<file path="src/rtl/serial_mag_comparator.sv">
// Bit-serial magnitude comparator: scans two WIDTH-bit operands MSB-first, one bit per clock,
// reporting gt/eq/lt in unsigned or two's-complement mode with a start/done handshake.
module serial_mag_comparator #(
  parameter int WIDTH      = 8,
  parameter bit EARLY_EXIT = 1'b1
) (
  input  logic             clk,
  input  logic             reset,
  input  logic             start,
  input  logic [WIDTH-1:0] a,
  input  logic [WIDTH-1:0] b,
  input  logic             signed_mode,
  output logic             busy,
  output logic             done,
  output logic             gt,
  output logic             eq,
  output logic             lt
);

  localparam int IW = (WIDTH > 1) ? $clog2(WIDTH) : 1;
  localparam logic [IW-1:0] TOP_IDX = IW'(WIDTH - 1);

  typedef enum logic [1:0] {
    IDLE = 2'd0,
    SCAN = 2'd1,
    DONE = 2'd2
  } state_t;

  state_t          state_q;
  logic [WIDTH-1:0] a_q, b_q;
  logic            sgn_q;
  logic [IW-1:0]   idx_q;
  logic            diff_seen_q, diff_gt_q;
  logic            busy_q, done_q, gt_q, eq_q, lt_q;

  logic bit_diff, bit_gt, res_gt_d, res_eq_d;

  always_comb begin
    bit_diff = a_q[idx_q] ^ b_q[idx_q];
    // The sign bit carries negative weight, so a set bit there means the smaller value.
    bit_gt   = a_q[idx_q] ^ (sgn_q && (idx_q == TOP_IDX));
    res_gt_d = diff_seen_q ? diff_gt_q : bit_gt;
    res_eq_d = !diff_seen_q && !bit_diff;
  end

  always_ff @(posedge clk) begin
    if (reset) begin
      state_q     <= IDLE;
      a_q         <= '0;
      b_q         <= '0;
      sgn_q       <= 1'b0;
      idx_q       <= '0;
      diff_seen_q <= 1'b0;
      diff_gt_q   <= 1'b0;
      busy_q      <= 1'b0;
      done_q      <= 1'b0;
      gt_q        <= 1'b0;
      eq_q        <= 1'b0;
      lt_q        <= 1'b0;
    end else begin
      case (state_q)
        IDLE: begin
          done_q <= 1'b0;
          if (start) begin
            a_q         <= a;
            b_q         <= b;
            sgn_q       <= signed_mode;
            idx_q       <= TOP_IDX;
            diff_seen_q <= 1'b0;
            diff_gt_q   <= 1'b0;
            busy_q      <= 1'b1;
            state_q     <= SCAN;
          end
        end
        SCAN: begin
          if ((EARLY_EXIT && bit_diff) || (idx_q == '0)) begin
            gt_q    <= !res_eq_d && res_gt_d;
            eq_q    <= res_eq_d;
            lt_q    <= !res_eq_d && !res_gt_d;
            done_q  <= 1'b1;
            state_q <= DONE;
          end else begin
            // Only the most significant difference is kept; later bits cannot override it.
            if (!diff_seen_q && bit_diff) begin
              diff_seen_q <= 1'b1;
              diff_gt_q   <= bit_gt;
            end
            idx_q <= idx_q - IW'(1);
          end
        end
        DONE: begin
          done_q  <= 1'b0;
          busy_q  <= 1'b0;
          state_q <= IDLE;
        end
        default: begin
          state_q <= IDLE;
        end
      endcase
    end
  end

  assign busy = busy_q;
  assign done = done_q;
  assign gt   = gt_q;
  assign eq   = eq_q;
  assign lt   = lt_q;

endmodule

</file>
<file path="config.mk">
export PLATFORM = asap7
export DESIGN_NAME = serial_mag_comparator
export DESIGN_NICKNAME = d
export VERILOG_FILES = /design/src/rtl/serial_mag_comparator.sv
export SDC_FILE = /design/constraint.sdc
export NUM_CORES = 1
export LEC_CHECK = 0
export BUFFER_PORTS_ARGS = -buffer_cell BUFx2_ASAP7_75t_R
export CAP_MARGIN = 0
export CORE_MARGIN = 1
export CORE_UTILIZATION = 47
export CORNER = TC
export DETAILED_ROUTE_END_ITERATION = 8
export GPL_TIMING_DRIVEN = 1
export PLACE_DENSITY = 0.7
export SLEW_MARGIN = 20
export SYNTH_ARGS = -nofsm -noshare
export SYNTH_HDL_FRONTEND = slang
export SYNTH_SLANG_ARGS = --single-unit
</file>
<file path="constraint.sdc">
# times in ps, capacitances in fF
create_clock -name clk -period 420 [get_ports clk]
set_clock_uncertainty 15 [all_clocks]
set_input_delay 84 -clock clk [delete_from_list [all_inputs] [get_ports clk]]
set_output_delay 84 -clock clk [all_outputs]
set_load 1 [all_outputs]
</file>
==> flow_summary.json, run 1 <==
{
  "outcome": "complete, no violations",
  "ant_nets": 0,
  "arrival_ps": 373,
  "wl_m3_um": 163,
  "period_share_pct": 83.5,
  "hold_buffers": 0,
  "die-width_um": 8.56,
  "cts_repair_resize_count": 0,
  "r2r-start": "idx_q[1]",
  "grt_pass1_wl_um": 558,
  "syn-cell-area_sq_um": 20.3,
  "cts_made_buffers": 5,
  "portBuffers": 24,
  "wl_m2_um": 128,
  "crit_buf_inv": 1,
  "rows": 24,
  "synth_warnings": 1,
  "drt_wl_total_um": 331,
  "cts.repair_timing.setup_buffer_count": 0,
  "startpoint": "idx_q[1]",
  "core_sq_um": 42.3,
  "regToRegSetupSlack_ps": 69,
  "startpoint_type": "register",
  "slew_violations": 0,
  "rsz0062_at_grt": "false",
  "ys_ff_latch": 29,
  "vias": 1320,
  "pin_count": 25,
  "clk_latency_ps": 49,
  "gp_congestion": 0.481,
  "start_util_pct": 47.8,
  "p_int_w": 0.000168,
  "critPathCaptureType": "register",
  "first_global_vias": 1301,
  "critPathTopFamily": "compound AO/OA/AOI/OAI gates",
  "report.final.setup_viol": 0,
  "synth_xor_area_share_pct": 2.38,
  "fin_nets": 195,
  "hpwl_um": 249,
  "avgSynthCellArea_sq_um": 0.133,
  "total_power_w": 0.000244,
  "synth-simple-area-share_pct": 22.7,
  "cts_buffer_depth": 2,
  "crit_path_cell_trace": "INVx2, AO211x2, OA211x2, OR3x2, XOR2x2, AO21x2, AO32x1",
  "seq_power_share_pct": 45.4,
  "grt-ovfl-total": 0,
  "wl_m4_um": 24,
  "fillers": 226,
  "path_class": "register to register",
  "clock-root-buffer": "BUFx2",
  "pwr-share-comb_pct": 34.9,
  "top_layer": "M5",
  "slew_headroom_pct": 57.9,
  "critPathMaxFanout": 10,
  "drive_above_1_share_pct": 41.4,
  "async_reset_ff_share_pct": 0,
  "tightestPinTransition_ps": 135,
  "area_growth_pct": 13.9,
  "min_path_type": "register to register",
  "ys_seq_area_share_pct": 41.8,
  "synth_comb_area_leader": "compound AO/OA/AOI/OAI gates",
  "reg2regPathDepth": 7,
  "cp.required_ps": 442,
  "clkSlewWorstSetupHoldPaths_ps": 26,
  "ys.flop_type": "DFFHQNx1",
  "slowest_stage": "DFFHQNx1",
  "fin_crit_ps": 351,
  "die_h_um": 8.56,
  "max_freq_mhz": 2850,
  "netSwitchingPower_w": 0.0000761,
  "drv_cap": 0,
  "cts_tree": "done",
  "dieArea_sq_um": 73.3,
  "antenna_cells": 0,
  "pwr-share-clk_pct": 19.7,
  "synth_nets": 172,
  "syn_inst": 152,
  "r2r_end": "lt",
  "clkSinkCount": 29,
  "dr.pass1.iters": 3,
  "setup_tns_ps": 0,
  "wire_per_inst_um": 1.49,
  "grt_max_degree": 31,
  "vias_per_cell": 5.95,
  "p_leak_nw": 17.9,
  "synth_compound_area_share_pct": 24.3,
  "cts_max_level": 2,
  "drt-initial-drc-count": 44,
  "peakVddDrop_mv": 1.74,
  "cpPeakStageDelay_ps": 87,
  "ys_types": 28,
  "synthAdderAreaFrac_pct": 0,
  "drc_errors": 0,
  "hold_violations": 0,
  "endpoint": "lt",
  "grt_use_total_pct": 5.89,
  "utilization_pct": 54.5,
  "switching_share_pct": 31.2,
  "cp.depth": 7,
  "power_density_nw_per_um2": 10600
}
-- logic make-up (layout without fill, tap and decap cells) --
| group | Yosys count | in the layout |
|---|---|---|
| buffers and inverters | 27 | 49 |
| XOR/XNOR | 3 | 3 |
| flip-flops | 29 | 29 |
| AND/OR/NAND/NOR | 51 | 51 |
| AO/OA/AOI/OAI | 42 | 42 |
-- power groups by stage --
stage / sequential (W) / clock, W / combinational (W)
6_report: 0.000111 / 0.0000481 / 0.0000849
5_1_grt: 0.000112 / 0.0000509 / 0.0000891
4_1_cts: 0.000111 / 0.0000487 / 0.0000854
3_5_place_dp: 0.000114 / 0 / 0.0000850
3_3_place_gp: 0.000114 / 0 / 0.0000837
2_1_floorplan: 0.000110 / 0 / 0.0000825
-- synth_stat cells, types with 4 or more instances --
library cell,instances,area [sq um]
AND2x2,4,0.350
AND3x1,4,0.350
AO21x1,7,0.612
AOI21x1,4,0.467
BUFx2,6,0.437
DFFHQNx1,29,8.46
INVx1,17,0.744
NAND2x1,20,1.75
NOR2x1,4,0.350
OA211x2,22,2.57
OR2x2,6,0.525
OR3x1,7,0.612
-- worst min-delay path by stage --
stage          from     end  slack (ps)  cells after the start
2_1_floorplan    eq      eq          42                      1
3_3_place_gp     eq      eq          45                      1
3_5_place_dp     eq      eq          45                      1
4_1_cts          eq      eq          44                      1
5_1_grt        a[5]  a_q[5]          44                      2
6_report         eq      eq          44                      1
-- cells in the final DEF, fill, tap and decap left out --
cell and count:
DFFHQNx1 29, BUFx2 29, OA211x2 22, NAND2x1 20, INVx1 17, OR3x1 7, AO21x1 7, OR2x2 6
AND3x1 4, AND2x2 4, NOR2x1 4, AOI21x1 4, XNOR2x2 2, OR4x1 2, AND4x1 2, AOI211x1 2
AO32x1 2, INVx2 1, AND2x4 1, AO211x2 1, OR3x2 1, OAI21x1 1, OA21x2 1, XOR2x2 1
AO21x2 1, AO221x1 1, BUFx10 1, BUFx3 1
-- stage by stage --
step | cells | hold slack (ps) | cell area (sq um) | worst slack, ps
after floorplan | 152 | 41.6 | 20.3 | 100
after global placement | 216 | 44.7 | 22.5 | 72.2
after detailed placement | 216 | 44.8 | 22.5 | 69.1
after CTS | 222 | 44.5 | 23.1 | 69.9
after global routing | 222 | 44.2 | 23.1 | 59.9
final | 222 | 44.0 | 23.1 | 69.3
-- sequential cells by signal, indices dropped and copies added (netlist names) --
name and cells:
idx_q 3, diff_gt_q 1, b_q 8, eq 1, state_q 2, a_q 8
lt 1, gt 1, diff_seen_q 1, sgn_q 1, busy 1, done 1
-- area by class of cell --
cell class                      count  area [sq um]  share of cell area, %
Clock buffer                        6         0.569                   2.47
Sequential cell                    29          8.46                   36.7
Multi-Input combinational cell     96          10.0                   43.4
Tap cell                           48          1.40                   6.07
Inverter                           18         0.802                   3.48
Timing Repair Buffer               25          1.84                   7.96
-- layer usage --
metal,vias up,track usage (%)
M7,-,0
M6,0,0
M5,0,2.47
M4,22,2.96
M3,62,11.5
M2,671,11.8
M1,565,-
No activity file was read; power rests on OpenSTA's default activity.
==> run 2: changes to the inputs <==
==> constraint.sdc (replaced) <==
# times in ps, capacitances in fF
create_clock -name clk -period 330 [get_ports clk]
set_clock_uncertainty 15 [all_clocks]
set_input_delay 66 -clock clk [delete_from_list [all_inputs] [get_ports clk]]
set_output_delay 66 -clock clk [all_outputs]
set_load 1 [all_outputs]
==> run 2 against run 1 <==
Effect of this change:
- clock-buffer cell count rose by 1
- highest routed layer unchanged
- global-route usage rose by 0.45 points
- register-to-register slack lost 61 ps
- first-iteration DRC count decreased by 50%
- sequential power grew 24%
- largest power group unchanged
- final cell count increased by 3.2%
- clock power up 19%
- combinational power up 43%
==> flow_summary.json, run 2 (synthesis gave the netlist of run 1 again) <==
{
  "cts_max_level": 2,
  "cts_made_buffers": 5,
  "grt_pass1_wl_um": 603,
  "cp.required_ps": 352,
  "first_global_vias": 1417,
  "regToRegSetupSlack_ps": 8,
  "power_density_nw_per_um2": 13400,
  "grt_max_degree": 31,
  "clock-root-buffer": "BUFx2",
  "pwr-share-comb_pct": 38.3,
  "drv_cap": 0,
  "die_h_um": 8.56,
  "setup_tns_ps": 0,
  "critPathTopFamily": "compound AO/OA/AOI/OAI gates",
  "p_leak_nw": 18.7,
  "top_regs": "a_q: 8 flops, b_q: 8 flops, idx_q: 3 flops",
  "holdPathEnd": "done",
  "clk_latency_ps": 49,
  "wl_m3_um": 175,
  "rsz0062_at_grt": "false",
  "arrival_ps": 344,
  "critPathCaptureType": "register",
  "hold_violations": 0,
  "hold_start": "reset",
  "fin_cells": 229,
  "clkSlewWorstSetupHoldPaths_ps": 26,
  "r2r-start": "idx_q[1]",
  "cts_tree": "done",
  "portBuffers": 24,
  "cpPeakStageDelay_ps": 71,
  "die-width_um": 8.56,
  "report.final.setup_viol": 0,
  "wl_m2_um": 136,
  "switching_share_pct": 31.6,
  "area_growth_pct": 16.7,
  "drt_wl_total_um": 356,
  "slew_headroom_pct": 57.7,
  "drt-initial-drc-count": 22,
  "cts_repair_resize_count": 0,
  "gp_congestion": 0.481,
  "grt_use_total_pct": 6.34,
  "peakVddDrop_mv": 2.11,
  "pwr-share-clk_pct": 18.1,
  "tightestPinTransition_ps": 135,
  "path_class": "register to register",
  "wire_per_inst_um": 1.55,
  "crit_buf_inv": 1,
  "setup_ws_ps": 7.99,
  "rows": 24,
  "seq_power_share_pct": 43.6,
  "grt-ovfl-total": 0,
  "fin_nets": 201,
  "netSwitchingPower_w": 0.0000999,
  "layout_commonest_cell": "BUFx2",
  "startpoint_type": "register",
  "hold_depth": 2,
  "multiInputGateArea_sq_um": 10.0,
  "final_cell_mix": "BUFx2 (30), DFFHQNx1 (29), OA211x2 (22)",
  "fin_crit_ps": 322,
  "hold_buffers": 0,
  "min_path_type": "input pin to register",
  "drc_errors": 0,
  "crit_path_cell_trace": "INVx2, AO211x2, OA211x2, OR3x2, XOR2x2, AO21x2, AO32x1",
  "place_ws_ps": 6.89,
  "dieArea_sq_um": 73.3,
  "dr.pass1.iters": 2,
  "vias": 1401,
  "antenna_cells": 0,
  "dp.cells": 220,
  "cts.repair_timing.setup_buffer_count": 0,
  "drive_above_1_share_pct": 43.6,
  "clkSinkCount": 29,
  "cts_buffer_depth": 2,
  "hpwl_um": 259,
  "outcome": "complete, no violations",
  "pin_count": 25,
  "start_util_pct": 47.8,
  "r2r_end": "gt",
  "reg2regPathDepth": 7,
  "utilization_pct": 55.8,
  "fillers": 235,
  "vias_per_cell": 6.12,
  "p_int_w": 0.000216,
  "ant_nets": 0,
  "max_freq_mhz": 3110,
  "period_share_pct": 97.6,
  "wl_m4_um": 24,
  "slew_violations": 0,
  "core_sq_um": 42.3,
  "critPathMaxFanout": 7,
  "slowest_stage": "DFFHQNx1",
  "seq_area_sq_um": 8.46
}
[run 2: cell types whose count changed in the layout (fill, tap and decap cells not counted)]
| cell | delta |
|---|---|
| BUFx3 | +5 |
| BUFx4f | +1 |
| BUFx10 | -1 |
| BUFx2 | +1 |
| BUFx6f | +1 |
[run 2: final cells by class]
class	instances	share of cell area, %
clock buffer	7	2.34
inverter	18	3.39
sequential	29	35.8
multi-input combinational	96	42.3
timing repair buffer	31	10.2
tap	48	5.92
[run 2: worst max path at each step]
stage | depth (start not counted) | startpoint | to
2_1_floorplan | 8 | idx_q[0] | gt
3_3_place_gp | 7 | idx_q[1] | lt
3_5_place_dp | 7 | idx_q[1] | gt
5_1_grt | 7 | idx_q[1] | lt
4_1_cts | 8 | idx_q[0] | gt
6_report | 7 | idx_q[1] | gt
[run 2: power by group through the flow]
stage | clock (W) | sequential (W) | combinational [W]
6_report | 0.0000572 | 0.000138 | 0.000121
5_1_grt | 0.0000610 | 0.000139 | 0.000126
4_1_cts | 0.0000580 | 0.000138 | 0.000119
3_5_place_dp | 0 | 0.000142 | 0.000118
3_3_place_gp | 0 | 0.000142 | 0.000116
2_1_floorplan | 0 | 0.000140 | 0.000105
[run 2: per-layer routing]
metal	vias to the layer above	global-route usage (%)	share of wire (%)
M5	0	3.16	5.3
M4	22	2.63	6.7
M3	64	12.4	49
M1	578	-	-
M6	0	0	0
M2	737	12.8	38
M7	-	0	0
[run 2: per-stage QoR]
step	power, W	hold WS (ps)	area (sq um)
2_1_floorplan	0.000245	41.6	20.3
3_3_place_gp	0.000258	44.9	22.9
3_5_place_dp	0.000260	44.2	22.9
4_1_cts	0.000314	28.6	23.5
5_1_grt	0.000326	27.1	23.6
6_report	0.000316	29.2	23.6
==> run 3: changes to the inputs <==
--- a/config.mk
+++ b/config.mk
@@ -7,7 +7,7 @@
 export LEC_CHECK = 0
 export BUFFER_PORTS_ARGS = -buffer_cell BUFx2_ASAP7_75t_R
 export CAP_MARGIN = 0
-export CORE_MARGIN = 1
+export CORE_MARGIN = 2.5
 export CORE_UTILIZATION = 47
 export CORNER = TC
 export DETAILED_ROUTE_END_ITERATION = 8
==> run 3 against run 2 <==
Effect of this change:
- final area grew 1.2%
- worst hold slack lost 1.3 ps
- fmax shrank 1.6%
- power grew 1.3%
- critical path depth is the same
- routed wire length grew 5.6%
- clock-buffer cell count is the same
- utilization grew 3.6 points
- clock power grew 1%
- global-route usage shrank 2.9 points
- register-to-register slack lost 5 ps
- non-clock buffer count grew 3
- largest cell class unchanged
==> flow_summary.json, run 3 (synthesis gave the netlist of run 1 again) <==
{
  "hold_violations": 0,
  "cpPeakStageDelay_ps": 77,
  "utilization_pct": 59.4,
  "first_global_vias": 1328,
  "hpwl_um": 288,
  "cts_buffer_depth": 2,
  "dieArea_sq_um": 134,
  "grt-ovfl-total": 0,
  "clkSinkCount": 29,
  "critPathMaxFanout": 6,
  "startpoint": "idx_q[1]",
  "start_util_pct": 50.3,
  "timing.hold.ws_ps": 27.9,
  "die-width_um": 11.6,
  "path_class": "register to register",
  "drt_wl_total_um": 376,
  "wl_m4_um": 37,
  "report.final.setup_viol": 0,
  "cts_max_level": 2,
  "top_layer": "M5",
  "max_freq_mhz": 3060,
  "top_regs": "a_q: 8 flops, b_q: 8 flops, idx_q: 3 flops",
  "slew_headroom_pct": 57.8,
  "clkSlewWorstSetupHoldPaths_ps": 28,
  "wl_m2_um": 142,
  "setup_ws_ps": 2.72,
  "ant_nets": 0,
  "clock-root-buffer": "BUFx2",
  "power_density_nw_per_um2": 13400,
  "wl_m3_um": 162,
  "dr.pass1.iters": 3,
  "place_ws_ps": 0.826,
  "period_share_pct": 99.2,
  "min_path_type": "input pin to register",
  "rsz0062_at_grt": "true",
  "cp.required_ps": 352,
  "rows": 23,
  "p_leak_nw": 19.3,
  "peakVddDrop_mv": 3.66,
  "grt_pass1_wl_um": 602,
  "antenna_cells": 0,
  "drc_errors": 0,
  "fin_crit_ps": 327,
  "grt_use_total_pct": 3.45,
  "arrival_ps": 350,
  "core_sq_um": 40.2,
  "area_growth_pct": 18.1,
  "slowest_stage": "DFFHQNx2",
  "drt-initial-drc-count": 29,
  "cts_made_buffers": 5,
  "wire_per_inst_um": 1.63,
  "vias": 1380,
  "portBuffers": 24,
  "clk_latency_ps": 49,
  "gp_congestion": 0.471,
  "slew_violations": 0,
  "vias_per_cell": 6.00,
  "drive_above_1_share_pct": 45.1,
  "final_cell_mix": "BUFx2 (30), DFFHQNx1 (28), OA211x2 (22)",
  "drv_cap": 0,
  "grt_max_degree": 31,
  "hold_buffers": 0,
  "crit_path_cell_trace": "AND2x4, AO211x2, OA211x2, OR3x2, XOR2x2, AO21x2, AO32x1",
  "outcome": "complete, no violations",
  "critPathCaptureType": "register",
  "startpoint_type": "register",
  "fin_nets": 204,
  "die_h_um": 11.6,
  "layout_commonest_cell": "BUFx2",
  "tightestPinTransition_ps": 135,
  "cts_tree": "done",
  "pin_count": 25,
  "r2r-start": "idx_q[1]",
  "hold_start": "reset"
}
==> run 3: cell count changes in the layout (fill, tap and decap cells not counted), sizes merged <==
cell  delta
BUF      +3
==> run 3: worst paths after layout <==
check        cells after the start  slack, ps    to
max                              7          3    gt
max reg2reg                      7          3    gt
min reg2reg                      1         44    eq
min                              2         28  done
==> run 3: worst max-delay path: cells and delay by family, from the launching register on <==
family,cells,cell delay [ps]
xor gates and xnor gates,1,44
AOI/OAI and AO/OA,4,114
DFF,1,77
and+or+nand+nor,2,64
==> run 3: metrics by stage <==
| stage | TNS, ps | total power (W) | area [sq um] | std cells |
|---|---|---|---|---|
| 6_report | 0 | 0.000320 | 23.9 | 230 |
| 2_1_floorplan | 0 | 0.000245 | 20.3 | 152 |
| 5_1_grt | -12.1 | 0.000331 | 23.9 | 230 |
| 3_5_place_dp | 0 | 0.000262 | 23.0 | 220 |
| 3_3_place_gp | 0 | 0.000261 | 23.0 | 220 |
| 4_1_cts | 0 | 0.000316 | 23.6 | 227 |
==> run 3: area by class of cell <==
class                           instances  area, sq um
Clock buffer                            7        0.554
Fill cell                             222         16.3
Inverter                               18        0.802
Multi-Input combinational cell         96         10.0
Sequential cell                        29         8.47
Tap cell                               46         1.34
Timing Repair Buffer                   34         2.74
==> run 3: power by group <==
group / internal, W / switching, W
Clock: 0.0000239 / 0.0000339
Combinational: 0.0000689 / 0.0000549
Sequential: 0.000127 / 0.0000115
Total: 0.000220 / 0.000100
==> run 3: timing repair <==
action | 4_1_cts | 5_1_grt
setup buffers | 0 | 3
setup endpoints to repair | 0 | 2
gates resized for setup | 0 | 1
endpoints found under the hold margin | 0 | 0
==> run 3: per-layer routing <==
layer	track usage, %	vias up
M2	6.57	728
M1	-	584
M3	6.02	49
M6	0	0
M4	2.36	19
M7	0	-
M5	2.20	0
